`config.mk`:
```
export PLATFORM = ihp-sg13g2
export DESIGN_NAME = yapp_tx
export DESIGN_NICKNAME = d
export VERILOG_FILES = /design/src/rtl/yapp_tx.sv
export SDC_FILE = /design/constraint.sdc
export NUM_CORES = 1
export LEC_CHECK = 0
export ABC_AREA = 1
export BUFFER_PORTS_ARGS = -buffer_cell sg13g2_buf_2
export CAP_MARGIN = 20
export CORE_AREA = 20 20 378 381
export CTS_BUF_LIST = sg13g2_buf_8
export CTS_CLUSTER_DIAMETER = 150
export DETAILED_ROUTE_END_ITERATION = 6
export DIE_AREA = 0 0 398 401
export GPL_TIMING_DRIVEN = 0
export PLACE_DENSITY = 0.58
export SLEW_MARGIN = 40
export SYNTH_ARGS = -nofsm -noshare
export SYNTH_HDL_FRONTEND = slang
export SYNTH_SLANG_ARGS = --single-unit
```
`constraint.sdc`:
```
create_clock -name clock -period 1.9 [get_ports clock]
set_input_delay 0.19 -clock clock [delete_from_list [all_inputs] [get_ports clock]]
set_output_delay 0.19 -clock clock [all_outputs]
set_load 0.01 [all_outputs]
```
`src/rtl/yapp_tx.sv`:
```
// YAPP packet transmitter: buffers one upstream packet, appends XOR parity and
// streams it to the router's YAPP input. Optional YAPP_TX_BAD_PARITY_EN adds force_bad_parity.
module yapp_tx #(
    parameter int GAP_CYCLES = 1,
    parameter int PKT_CNT_W  = 16
) (
    input  logic                 clock,
    input  logic                 reset,
    input  logic [7:0]           s_data,
    input  logic                 s_valid,
    output logic                 s_ready,
    output logic [7:0]           in_data,
    output logic                 in_data_vld,
    input  logic                 in_suspend,
    output logic                 busy,
    output logic                 err_len,
    output logic [PKT_CNT_W-1:0] pkt_count
`ifdef YAPP_TX_BAD_PARITY_EN
    ,
    input  logic                 force_bad_parity
`endif
);

    typedef enum logic [2:0] {
        LOAD_HDR = 3'd0,
        LOAD_PAY = 3'd1,
        SEND_HDR = 3'd2,
        SEND_PAY = 3'd3,
        SEND_PAR = 3'd4,
        GAP      = 3'd5
    } state_t;

    localparam logic [3:0]           GAP_LAST = 4'(GAP_CYCLES - 1);
    localparam logic [PKT_CNT_W-1:0] PKT_ONE  = PKT_CNT_W'(1);

    state_t               state_q;
    logic [7:0]           hdr_q;
    logic [7:0]           par_q;
    logic [7:0]           in_data_q;
    logic                 in_data_vld_q;
    logic                 err_len_q;
    logic [5:0]           cnt_q;
    logic [3:0]           gap_q;
    logic [PKT_CNT_W-1:0] pkt_count_q;
    logic [7:0]           pay_mem_q [0:62];

    logic                 accept_s;
    logic                 xfer_s;
    logic [5:0]           len_s;
    logic [7:0]           par_mask_s;
    logic [7:0]           par_d;

    assign len_s    = hdr_q[7:2];
    assign accept_s = s_valid && s_ready;
    assign xfer_s   = in_data_vld_q && !in_suspend;

`ifdef YAPP_TX_BAD_PARITY_EN
    assign par_mask_s = force_bad_parity ? 8'hFF : 8'h00;
`else
    assign par_mask_s = 8'h00;
`endif
    assign par_d = par_q ^ par_mask_s;

    // s_ready is gated by reset so it is low while reset is held
    assign s_ready     = reset && ((state_q == LOAD_HDR) || (state_q == LOAD_PAY));
    assign busy        = (state_q != LOAD_HDR);
    assign in_data     = in_data_q;
    assign in_data_vld = in_data_vld_q;
    assign err_len     = err_len_q;
    assign pkt_count   = pkt_count_q;

    // Payload buffer write port; contents need no reset
    always_ff @(posedge clock) begin
        if ((state_q == LOAD_PAY) && accept_s) begin
            pay_mem_q[cnt_q] <= s_data;
        end
    end

    // Main FSM with registered YAPP outputs
    always_ff @(posedge clock) begin
        if (!reset) begin
            state_q       <= LOAD_HDR;
            hdr_q         <= 8'h00;
            par_q         <= 8'h00;
            in_data_q     <= 8'h00;
            in_data_vld_q <= 1'b0;
            err_len_q     <= 1'b0;
            cnt_q         <= 6'd0;
            gap_q         <= 4'd0;
            pkt_count_q   <= '0;
        end else begin
            err_len_q <= 1'b0;
            case (state_q)
                LOAD_HDR: begin
                    if (accept_s) begin
                        if (s_data[7:2] == 6'd0) begin
                            err_len_q <= 1'b1;
                        end else begin
                            hdr_q   <= s_data;
                            par_q   <= s_data;
                            cnt_q   <= 6'd0;
                            state_q <= LOAD_PAY;
                        end
                    end
                end
                LOAD_PAY: begin
                    if (accept_s) begin
                        par_q <= par_q ^ s_data;
                        if (cnt_q == (len_s - 6'd1)) begin
                            cnt_q   <= 6'd0;
                            state_q <= SEND_HDR;
                        end else begin
                            cnt_q <= cnt_q + 6'd1;
                        end
                    end
                end
                SEND_HDR: begin
                    in_data_q     <= hdr_q;
                    in_data_vld_q <= 1'b1;
                    cnt_q         <= 6'd0;
                    state_q       <= SEND_PAY;
                end
                SEND_PAY: begin
                    // cnt_q is the index of the next byte to show; cnt_q==len means the last payload byte is on the bus
                    if (xfer_s) begin
                        if (cnt_q == len_s) begin
                            in_data_q <= par_d;
                            state_q   <= SEND_PAR;
                        end else begin
                            in_data_q <= pay_mem_q[cnt_q];
                            cnt_q     <= cnt_q + 6'd1;
                        end
                    end
                end
                SEND_PAR: begin
                    if (xfer_s) begin
                        in_data_q     <= 8'h00;
                        in_data_vld_q <= 1'b0;
                        pkt_count_q   <= pkt_count_q + PKT_ONE;
                        gap_q         <= 4'd0;
                        state_q       <= GAP;
                    end
                end
                GAP: begin
                    if (gap_q == GAP_LAST) begin
                        gap_q   <= 4'd0;
                        state_q <= LOAD_HDR;
                    end else begin
                        gap_q <= gap_q + 4'd1;
                    end
                end
                default: begin
                    in_data_q     <= 8'h00;
                    in_data_vld_q <= 1'b0;
                    state_q       <= LOAD_HDR;
                end
            endcase
        end
    end

endmodule

```
; Yosys cells after proc, flatten, opt, wreduce, memory -nomap -nowiden
; Memories as Yosys holds them, arrays and structs flattened. A register that Yosys moved wholly into a read port is not among the register bits.
; Cells that the tools add are included.
[word_totals]
regBits = 55
mem_bits_rw = 504
inputBits = 12
output_inout_bits = 28
elab_cells = 92
memories = 1
[memory_table]
columns = memory, words, word_bits, read_ports, rd_clocked_by_memory_dff, write_ports, line_no
row1 = pay_mem_q, 63, 8, 1, 1, 1, 45  ; logic [7:0] pay_mem_q [0:62];
[op_classes]
n_addsub = 4
eq_ne = 16
muxes = 34
bitwise = 4
n_reduce_logical = 24
[op_table]
columns = op, n
row1 = two-way mux 6 bit, 8
row2 = two-way mux 8 bit, 6
row3 = one-hot mux 8 bit (4 select lines), 1
row4 = two-way mux 3 bit, 8
row5 = one-hot mux 6 bit (4 select lines), 1
row6 = one-hot mux 3 bit (6 select lines), 1
row7 = adder 16 x 1 -> 16 bit (second input constant), 1
row8 = != test 2 bit (second input constant), 8
row9 = one-hot mux 8 bit (2 select lines), 1
row10 = == test 6 bit, 2
row11 = AND reduction 3 bit, 3
row12 = two-way mux 4 bit, 2
row13 = one-hot mux 4 bit (2 select lines), 1
row14 = AND reduction 8 bit, 1
row15 = bitwise XOR 8 bit, 1
row16 = adder 6 x 1 -> 6 bit (second input constant), 1
row17 = == test 3 x 2 -> 1 bit (second input constant), 2
row18 = == test 3 bit (second input constant), 2
row19 = zero test 6 bit, 1
row20 = AND reduction 2 bit, 3
row21 = AND reduction 6 bit, 1
row22 = subtractor 6 x 1 -> 6 bit (second input constant), 1
row23 = adder 4 x 1 -> 4 bit (second input constant), 1
row24 = logical AND 1 bit, 4
row25 = 15 further kinds, 21

; Depth between registers and ports, before layout
; Gate-level depths: netlist of run 1.
[logic_depth]
ltp_word = 8
mapped_depth = 16
ltp_nobuf = 13

; Worst setup path after synthesis of run 1
; OpenSTA, ideal clock, no wires.
[synth_path]
kind = reg-to-reg
start = reg state_q[2]
end = mem pay_mem_q[13][0]
setup_time_ps = 128
t_arrival_ps = 1312
t_required_ps = 1772
setup_slack_ps = 459
path_stages_with_launch = 16
n_path_buf = 4
period_less_slack_ps = 1441
path_cell_list = dfrbpq_1 > buf_4 > nor2_2 > inv_2 > nor2_1 > nand2_2 > nor2_1 > inv_2 > nor2_1 > inv_1 > nor3_1 > buf_2 > nand2_1 > buf_4 > buf_4 > o21ai_1
[synth_via]
elab_chain_cells = 7
word_cells_on_any_way = 8
cone_classes = eq/ne: 1 / mux: 2 / reduce/logical: 5
[synth_rtl]
columns = element, line_no
row1 = "start, declared", 36  ; state_t state_q;
row2 = "start signal, assigned", 82  ; state_q <= LOAD_HDR;
row3 = "start signal, assigned", 102  ; state_q <= LOAD_PAY;
row4 = "start signal, assigned", 111  ; state_q <= SEND_HDR;
row5 = == test 3 x 1 -> 1 bit / zero test 3 bit (equally long branches), 65  ; assign s_ready = reset && ((state_q == LOAD_HDR) || (state_q == LOAD_PAY));
row6 = logical OR 1 bit *, 65
row7 = logical AND 1 bit *, 65
row8 = net s_ready, 11  ; output logic s_ready,
row9 = logical AND 1 bit *, 54  ; assign accept_s = s_valid && s_ready;
row10 = logical AND 1 bit *, 74  ; if ((state_q == LOAD_PAY) && accept_s) begin
row11 = two-way mux 1 bit *, 74
row12 = two-way mux 1 bit (not written as such) *, 75  ; pay_mem_q[cnt_q] <= s_data;
row13 = "end, declared", 45
; Mark *: on every way through the listed nets, which the timed path passes. The rest lies on a longest branch.

==> results of run 1 <==
routing by layer:
metal   track usage, %  up-vias  share of wire [%]
Metal2            31.9    12788                 43
Metal5           0.553        -                1.4
Metal3            22.8     1743                 45
Metal1               -    12793                  -
Metal4            2.15      131                 11
registers in the layout, summed over array words and instances, names as in the netlist, 3 cells and up, named ones only:
signal	cells
state_q	3
par_q	8
pkt_count	16
pay_mem_q	504
in_data	8
gap_q	4
cnt_q	6
hdr_q	8
cells in the mapped netlist, types with 3 or more instances:
master    count
nand2b_1    143
a21oi_1     189
nor2b_1      16
nor2_1      103
dfrbpq_1    565
buf_2        67
and2_1        4
nor3_1       56
xor2_1        3
buf_4        75
inv_1       195
nor4_1        9
nor2_2        5
a21o_1        9
a221oi_1      5
a22oi_1      18
nor3_2        3
nand3b_1      5
o21ai_1     706
nand4_1       3
nand3_1     224
xnor2_1       5
nand2_2       3
nand2_1     716
buf_1       191
logic make-up (layout without fill, tap and decap cells):
| kind of cell | Yosys count | in the layout | synth area share, % |
|---|---|---|---|
| AND/OR/NAND/NOR | 1294 | 1294 | 20.3 |
| AO/OA/AOI/OAI | 927 | 927 | 16.7 |
| flip-flops | 565 | 565 | 54.4 |
| multiplexers | 1 | 1 | 0.0357 |
| buffers and inverters | 532 | 942 | 8.27 |
| other | 1 | 565 | 0.0143 |
| XOR/XNOR | 8 | 8 | 0.228 |
final cells by class:
class / instances / share of cell area (%)
Sequential cell: 565 / 43.6
Multi-Input combinational cell: 2230 / 30.2
Timing Repair Buffer: 316 / 7.31
Buffer: 331 / 7.04
Tie cell: 565 / 6.46
Clock buffer: 98 / 3.64
Inverter: 197 / 1.71
through the flow:
| stage | cells | hold slack [ns] | TNS [ns] | util, % |
|---|---|---|---|---|
| 5_1_grt | 4302 | 0.115 | -0.331 | 49.9 |
| 3_5_place_dp | 4163 | 0.278 | -66.10 | 44.9 |
| 6_report | 4302 | 0.136 | -0.0155 | 49.9 |
| 4_1_cts | 4275 | 0.0866 | -0.117 | 48.6 |
| 2_1_floorplan | 3892 | 0.262 | 0 | - |
| 3_3_place_gp | 3930 | 0.275 | -13.54 | 43.5 |
worst max-delay path by stage:
| stage | startpoint | endpoint | slack (ns) | cells past startpoint |
|---|---|---|---|---|
| detailed placement | flop | in_data[4] | -1.34 | 15 |
| global placement | flop | in_data[6] | -0.81 | 11 |
| finish | flop | in_data[7] | -0.02 | 14 |
| CTS | flop | in_data[4] | -0.07 | 12 |
| global route | flop | in_data[1] | -0.07 | 12 |
| floorplan | state_q[2] | pay_mem_q[13][0] | 0.46 | 15 |
power breakdown:
group	internal [mW]	switching (mW)	total, mW
Sequential	16.6	0.165	16.8
Clock	3.79	3.27	7.07
Combinational	2.09	3.85	5.94
tightest hold or removal path, cell delays in order:
cell and delay [ns]:
buf_1 0.11, buf_1 0.12, o21ai_1 0.05, a21oi_1 0.03
repair_timing:
item	in CTS	in global routing
setup buffers	7	28
hold buffers	10	0
endpoints found under the setup margin	406	432
pin swaps	54	68
endpoints found under the hold margin	12	0
resized for setup	431	161
==> impl_metrics.py, run 1 <==
metrics = {
    "worst_setup_path": {
        "end_kind": "flop",
        "cp.arrival_ns": 2.18,
        "crit_slowest_cell": "dfrbpq_2",
        "crit_path_max_incr_delay_ns": 0.25,
        "r2r_cells": 14,
        "worst-path-max-fanout": 8,
        "r2r_slack_ns": -0.02,
        "rr_endpoint": "in_data[7]",
        "cp_top_family": "simple AND/OR/NAND/NOR gates",
        "start_kind": "flop",
        "crit_type": "reg -> reg",
        "worstPathRequired_ns": 2.17,
        "crit_top_cell": "buf_16",
        "path_buf_inv": 6,
        "crit_chain": "buf_8 > buf_16 > buf_16 > buf_16 > buf_16 > buf_16 > nor2_1 > o21ai_1 > nand2_1 > nand3_1 > nand3_1 > nand3_1 > nand3_1 > a21oi_1",
    },
    "die": {
        "dieArea_um2": 160000,
        "die_x_um": 398,
        "fp.dieH_um": 401,
        "initial_core_util_pct": 40.0,
        "core_area_um2": 127000,
        "tap_cells": 0,
        "rows": 94,
        "pin_count": 40,
    },
    "clock_tree": {
        "cts_max_path_buffers": 3,
        "cts_sinks": 565,
        "clk_latency_ns": 0.40,
        "cts_tree": "done",
        "h-tree-depth": 4,
        "clkTransAtPathRegs_ns": 0.04,
        "root_buffer": "buf_8",
        "cts_buffers": 88,
    },
    "sta": {
        "hold_viol": 0,
        "drv_slew": 0,
        "drv_fanout": 1,
        "slew_headroom_pct": 79.9,
        "clock_skew_ns": 0.0159,
        "worstMarginPinSlew_ns": 0.505,
        "rsz0062_at_grt": "true",
        "fmax_mhz": 522,
        "fin_crit_sh_pct": 101,
        "post-route-min-period_ns": 1.92,
        "setup_ws_ns": -0.0155,
        "finalSetupViolCount": 1,
    },
    "synth": {
        "yosys.area.top_type": "dfrbpq_1",
        "ys_types": 32,
        "ys_ff_latch": 565,
        "synth_sequential_area_ratio_pct": 54.4,
        "yosysTopAreaCellShare_pct": 54.4,
        "syn_area_um2": 50900,
        "syn_area_per_cell_um2": 15.3,
        "syn_inst": 3328,
        "yosys-top-cells-area": "dfrbpq_1 54%, o21ai_1 13%, nand2_1 10%, nand3_1 4.0%, a21oi_1 3.4%",
        "yosysWarnings": 1,
        "dominantRegCellSynth": "dfrbpq_1",
    },
    "power": {
        "finalPower_mw": 29.8,
        "ir_drop_mv": 23.0,
        "p_leak_nw": 4310,
        "power_density_nw_per_um2": 470,
    },
    "final_layout": {
        "nets": 4306,
        "final_layout_size_suffix_gt1_share_pct": 12.9,
        "fin_area_um2": 63400,
        "layout_common_cells": "709 x nand2_1, 706 x o21ai_1, 565 x tiehi",
        "area_delta_synth_final_pct": 24.7,
        "multi_input_area_um2": 19100,
        "mostFrequentLayoutCell": "nand2_1",
        "seq_area_um2": 27700,
        "n_antenna_cell": 0,
        "n_fill_cell": 7450,
    },
    "worst_hold_path": {
        "hp-start": "reset",
        "min_path_type": "in -> reg",
        "whs_path_depth": 4,
        "hold_path_end": "gap_q[3]",
    },
    "drt": {
        "drc": 0,
        "drt_iter0_drc": 2828,
        "drtPass1Iterations": 5,
        "routedWlPerCell_um": 41.1,
        "postRouteAntennaNets": 0,
        "wirelength_um": 177000,
        "wirelength_metal2_um": 75600,
        "dr_wl_metal4_um": 19900,
        "wl_metal3_um": 78800,
        "routed-via-count": 27455,
        "vias_per_cell": 6.38,
    },
    "run_status": {
        "outcome": "finished with violations",
        "violations": "max-fanout violations, negative setup slack",
    },
    "flow_run": {
        "cap_violations": 0,
    },
    "place": {
        "place_area_um2": 57000,
        "io_buffers": 38,
        "hpwl_um": 134000,
        "routabilityCongestion": 0.562,
        "dp_worst_setup_slack_ns": -1.34,
    },
    "global_routing": {
        "grt-ovfl-total": 0,
        "track_usage_pct": 14.1,
        "grt_pass1_wl_um": 236000,
        "grt_pass1_vias": 25497,
        "grt_max_degree": 17,
        "antenna_found_initial": 1,
    },
}
No activity file was read; power rests on OpenSTA's default activity.
==> run 2, diff against run 1 <==
RECOVER_POWER = 25   (was default)
==> impl_metrics.py, run 2 (synthesis gave the netlist of run 1 again) <==
metrics = {
    "run_status": {
        "outcome": "finished with violations",
        "violations": "max-fanout violations, negative setup slack",
    },
    "die": {
        "dieArea_um2": 160000,
        "rows": 94,
        "tap_cells": 0,
        "fp.dieH_um": 401,
        "core_area_um2": 127000,
        "die_x_um": 398,
        "pin_count": 40,
        "initial_core_util_pct": 40.0,
    },
    "sta": {
        "fin_crit_sh_pct": 101,
        "setup_ws_ns": -0.0193,
        "rsz0062_at_grt": "true",
        "drv_slew": 0,
        "drv_fanout": 1,
        "post-route-min-period_ns": 1.92,
        "clock_skew_ns": 0.0132,
        "worstMarginPinSlew_ns": 0.502,
        "slew_headroom_pct": 80.0,
        "finalSetupViolCount": 1,
        "tns_ns": -0.0193,
        "fmax_mhz": 521,
        "hold_ws_ns": 0.137,
        "hold_viol": 0,
    },
    "clock_tree": {
        "clkTransAtPathRegs_ns": 0.04,
        "root_buffer": "buf_8",
        "clk_latency_ns": 0.40,
        "cts_buffers": 88,
        "cts_sinks": 565,
        "h-tree-depth": 4,
        "cts_max_path_buffers": 3,
        "cts_tree": "done",
    },
    "worst_setup_path": {
        "crit_chain": "buf_8 > buf_1 > buf_2 > buf_4 > a21oi_1 > o21ai_1 > a21oi_1 > a21oi_1 > nand2_1 > nand3_1 > nand3_1 > nand3_1 > a21oi_1",
        "crit_path_max_incr_delay_ns": 0.25,
        "crit_top_cell": "a21oi_1",
        "cp.arrival_ns": 2.19,
        "r2r_cells": 13,
        "cp_top_family": "buffers and inverters",
        "r2r_slack_ns": -0.02,
        "rr_endpoint": "in_data[7]",
        "worstPathRequired_ns": 2.17,
        "path_buf_inv": 4,
        "end_kind": "flop",
        "crit_type": "reg -> reg",
        "worst-path-max-fanout": 8,
        "crit_slowest_cell": "dfrbpq_2",
        "start_kind": "flop",
    },
    "final_layout": {
        "largest-register": "pay_mem_q",
        "n_fill_cell": 7463,
        "nets": 4306,
        "largest_reg_flops": 504,
        "final_layout_size_suffix_gt1_share_pct": 12.0,
        "area_delta_synth_final_pct": 24.5,
        "mostFrequentLayoutCell": "nand2_1",
        "n_antenna_cell": 0,
        "layout_common_cells": "711 x nand2_1, 706 x o21ai_1, 565 x tiehi",
        "fin_util_pct": 49.9,
        "fin_area_um2": 63300,
    },
    "worst_hold_path": {
        "whs_path_depth": 4,
        "hold_path_end": "gap_q[3]",
        "hp-start": "reset",
        "min_path_type": "in -> reg",
    },
    "drt": {
        "wirelength_um": 177000,
        "routedWlPerCell_um": 41.1,
        "routed-via-count": 27456,
        "vias_per_cell": 6.38,
        "drt_iter0_drc": 2758,
        "drc": 0,
        "drtPass1Iterations": 5,
        "postRouteAntennaNets": 0,
    },
    "global_routing": {
        "grt_pass1_vias": 25497,
        "grt_max_degree": 17,
        "grt-ovfl-total": 0,
        "grt_pass1_wl_um": 236000,
        "antenna_found_initial": 1,
        "track_usage_pct": 14.1,
    },
    "place": {
        "io_buffers": 38,
        "routabilityCongestion": 0.562,
        "place_area_um2": 57000,
        "hpwl_um": 134000,
        "dp_worst_setup_slack_ns": -1.34,
    },
    "flow_run": {
        "cap_violations": 0,
    },
    "power": {
        "power_density_nw_per_um2": 470,
        "p_leak_nw": 4310,
        "ir_drop_mv": 23.4,
    },
}
run 2: cell types whose count changed in the layout (fill, tap and decap cells not counted):
cell / delta
buf_2: -35
nor2_2: -2
nand2_2: -2
nor2_1: +2
nand2_1: +2
buf_1: +35
run 2: worst max-delay path by stage:
| stage | start | to | slack, ns | depth (start not counted) |
|---|---|---|---|---|
| after global placement | flop | in_data[6] | -0.81 | 11 |
| after detailed placement | flop | in_data[4] | -1.34 | 15 |
| after global routing | flop | in_data[1] | -0.07 | 12 |
| after CTS | flop | in_data[4] | -0.07 | 12 |
| final | flop | in_data[7] | -0.02 | 13 |
| after floorplan | state_q[2] | pay_mem_q[13][0] | 0.46 | 15 |
run 2: stage by stage:
| stage | total power [mW] | instances |
|---|---|---|
| after global routing | 30.4 | 4302 |
| after CTS | 29.0 | 4275 |
| after floorplan | 19.2 | 3892 |
| after detailed placement | 21.6 | 4163 |
| after global placement | 21.2 | 3930 |
| final | 29.7 | 4302 |
run 2: area by class of cell:
cell class              instances  area (µm²)  share of cell area, %
plain buffers                 331        4450                   7.03
clock buffers                  98        2310                   3.65
inverters                     197        1090                   1.72
multi-input cells            2230       19100                   30.2
flip-flops and latches        565       27700                   43.7
tie cells                     565        4100                   6.47
repair buffers                316        4580                   7.24
run 2: report_power, final:
group | total, mW | switching [mW] | internal (mW)
Sequential | 16.8 | 0.162 | 16.6
Combinational | 5.91 | 3.84 | 2.07
Clock | 7.07 | 3.27 | 3.79
Total | 29.7 | 7.27 | 22.5
run 2: metal layers:
metal	routed length, µm	vias up	track usage [%]
Metal1	-	12800	-
Metal2	75900	12848	31.9
Metal3	78900	1697	22.8
Metal4	19500	111	2.15
Metal5	2400	-	0.553
run 2: repair_timing:
| action | in CTS | in global routing |
|---|---|---|
| hold buffers | 10 | 0 |
| resized for setup | 431 | 161 |
| endpoints found under the hold margin | 12 | 0 |
| cloned | 0 | 0 |
| pin swaps | 54 | 68 |
| setup buffers | 7 | 28 |
| setup endpoints to repair | 406 | 432 |
run 2: worst register-to-register path, stage delays in order, from the launching register on:
cell	delay, ns
dfrbpq_2	0.25
buf_8	0.11
buf_1	0.09
buf_2	0.17
buf_4	0.22
a21oi_1	0.10
o21ai_1	0.05
a21oi_1	0.18
a21oi_1	0.11
nand2_1	0.06
nand3_1	0.05
nand3_1	0.17
nand3_1	0.16
a21oi_1	0.09
==> run 3, diff against run 2 <==
ABC_AREA = default   (was 1)
CORE_AREA = 20 20 375 378   (was 20 20 378 381)
DIE_AREA = 0 0 395 398   (was 0 0 398 401)
==> impl_metrics.py, run 3 <==
metrics = {
    "worst_setup_path": {
        "crit_type": "reg -> reg",
        "worstPathRequired_ns": 2.15,
        "r2r_cells": 9,
        "worst-path-max-fanout": 8,
        "start_kind": "flop",
        "cp.arrival_ns": 2.11,
        "end_kind": "flop",
    },
    "die": {
        "die_x_um": 395,
        "pin_count": 40,
        "tap_cells": 0,
        "core_area_um2": 126000,
        "fp.dieH_um": 398,
        "initial_core_util_pct": 39.7,
        "rows": 94,
        "dieArea_um2": 157000,
    },
    "drt": {
        "postRouteAntennaNets": 0,
        "drtPass1Iterations": 4,
        "drt_iter0_drc": 1091,
        "vias_per_cell": 6.29,
        "routed-via-count": 17872,
        "drc": 0,
        "routedWlPerCell_um": 45.2,
        "wirelength_um": 128000,
    },
    "place": {
        "place_area_um2": 55300,
        "io_buffers": 32,
        "placedCellCount": 2711,
        "hpwl_um": 96200,
        "routabilityCongestion": 0.486,
    },
    "run_status": {
        "outcome": "finished with violations",
        "violations": "max-fanout violations",
    },
    "sta": {
        "slew_headroom_pct": 79.2,
        "rsz0062_at_grt": "true",
        "hold_viol": 0,
        "drv_slew": 0,
        "fin_crit_sh_pct": 98.0,
        "drv_fanout": 1,
        "clock_skew_ns": 0.0196,
        "fmax_mhz": 537,
        "post-route-min-period_ns": 1.86,
        "hold_ws_ns": 0.0691,
        "finalSetupViolCount": 0,
        "worstMarginPinSlew_ns": 0.522,
    },
    "synth": {
        "yosysTopAreaCellShare_pct": 55.3,
        "synth_xor_area_share_pct": 0.870,
        "synth-simple-area-share_pct": 6.12,
        "syn_area_per_cell_um2": 25.1,
        "yosys-top-cells-area": "dfrbpq_1 55%, mux2_1 21%, mux4_1 9.1%, buf_4 2.4%, nand2_1 1.7%",
        "yosysMostFrequentCell": "mux2_1",
        "ys_types": 40,
        "muxShareOfSynthArea_pct": 29.9,
        "yosys.area.top_type": "dfrbpq_1",
        "synth_common_cells": "572 x mux2_1, 565 x dfrbpq_1, 120 x mux4_1",
        "syn_area_um2": 50000,
        "synth_comb_area_leader": "multiplexers",
        "synth_compound_area_share_pct": 2.23,
        "syn_inst": 1997,
        "yosysWarnings": 1,
        "ys_ff_latch": 565,
        "synth_sequential_area_ratio_pct": 55.3,
        "dominantRegCellSynth": "dfrbpq_1",
    },
    "global_routing": {
        "track_usage_pct": 10.6,
        "antenna_found_initial": 0,
        "grt-ovfl-total": 0,
        "grt_max_degree": 17,
        "grt_pass1_vias": 18786,
        "grt_pass1_wl_um": 177000,
    },
    "final_layout": {
        "nets": 2847,
        "largest-register": "pay_mem_q",
        "largest_reg_flops": 504,
        "layout_common_cells": "572 x mux2_1, 565 x tiehi, 563 x dfrbpq_1",
        "fin_area_um2": 58900,
        "multi_input_area_um2": 19600,
        "n_antenna_cell": 0,
        "fin_cells": 2843,
        "final_layout_size_suffix_gt1_share_pct": 10.4,
        "area_delta_synth_final_pct": 17.7,
        "seq_area_um2": 27700,
        "mostFrequentLayoutCell": "mux2_1",
        "n_fill_cell": 7038,
    },
    "power": {
        "ir_drop_mv": 9.72,
        "p_leak_nw": 4560,
        "power_density_nw_per_um2": 418,
    },
    "clock_tree": {
        "cts_sinks": 565,
        "cts_buffers": 88,
        "clkTransAtPathRegs_ns": 0.04,
        "clk_latency_ns": 0.39,
        "h-tree-depth": 4,
        "cts_max_path_buffers": 3,
        "cts_tree": "done",
        "root_buffer": "buf_8",
    },
    "flow_run": {
        "cap_violations": 0,
    },
    "worst_hold_path": {
        "whs_path_depth": 4,
        "min_path_type": "in -> reg",
    },
}
==> run 3: cell count changes after synthesis, moves of 27 or more <==
cell | before | now
a21oi_1 | 189 | 32
and2_1 | 4 | 43
buf_1 | 191 | 96
buf_2 | 67 | 40
inv_1 | 195 | 9
mux2_1 | 1 | 572
mux4_1 | 0 | 120
nand2_1 | 716 | 115
nand2b_1 | 143 | 22
nand3_1 | 224 | 18
nor2_1 | 103 | 66
nor3_1 | 56 | 12
o21ai_1 | 706 | 35
==> run 3: cell families after synthesis <==
group / Yosys count
muxes: 692
DFF: 565
and+or+nand+nor: 355
buffers and inverters: 247
AOI/OAI and AO/OA: 107
xor gates and xnor gates: 30
other: 1
==> run 3: cell type report <==
class	instances	area share [%]
clock buffer	98	3.92
sequential	565	47.0
multi-input combinational	1184	33.2
inverter	9	0.0862
timing repair buffer	186	3.79
tie	565	6.96
buffer	236	5.00
==> run 3: per-stage QoR <==
stage	utilization, %	worst slack, ns	setup TNS (ns)	power (mW)
after floorplan	-	0.510	0	17.2
after global placement	43.2	-0.504	-1.79	17.6
after detailed placement	43.9	-1.59	-10.82	17.7
after CTS	46.7	-0.00230	-0.00230	24.6
after global routing	46.7	-0.0263	-0.138	25.2
final	46.7	0.0384	0	24.6
==> run 3: worst max-delay path: stages (launching register included) <==
cell and delay (ns):
dfrbpq_1 0.17, buf_2 0.10, buf_1 0.26, inv_1 0.14, buf_2 0.22, mux4_1 0.26, nand2b_1 0.11, nand4_1 0.08
nand4_1 0.23, a21oi_1 0.14
==> run 3: routing by layer <==
metal	routed length [µm]	GRT usage, %	vias up
Metal5	58	0	-
Metal4	4580	0.564	7
Metal3	60600	18.1	425
Metal2	63100	24.1	8581
Metal1	-	-	8859
==> run 3: timing repair <==
action                                  CTS  global route
hold buffers                              1             3
pin swaps                                12            13
endpoints found under the hold margin     1             4
endpoints found under the setup margin    8            18
resized for setup                       146            28
setup buffers                            20            14
==> run 3: power breakdown <==
group / internal (mW) / switching, mW
Combinational: 0.576 / 0.761
Clock: 3.79 / 3.17
Sequential: 16.3 / 0.0454
==> run 3: final timing paths <==
| check | startpoint | to | slack (ns) |
|---|---|---|---|
| min | s_data[4] | par_q[4] | 0.07 |
| min reg2reg | pay_mem_q[42][7] | pay_mem_q[42][7] | 0.32 |
| max reg2reg | flop | in_data[2] | 0.04 |
| max | flop | in_data[2] | 0.04 |
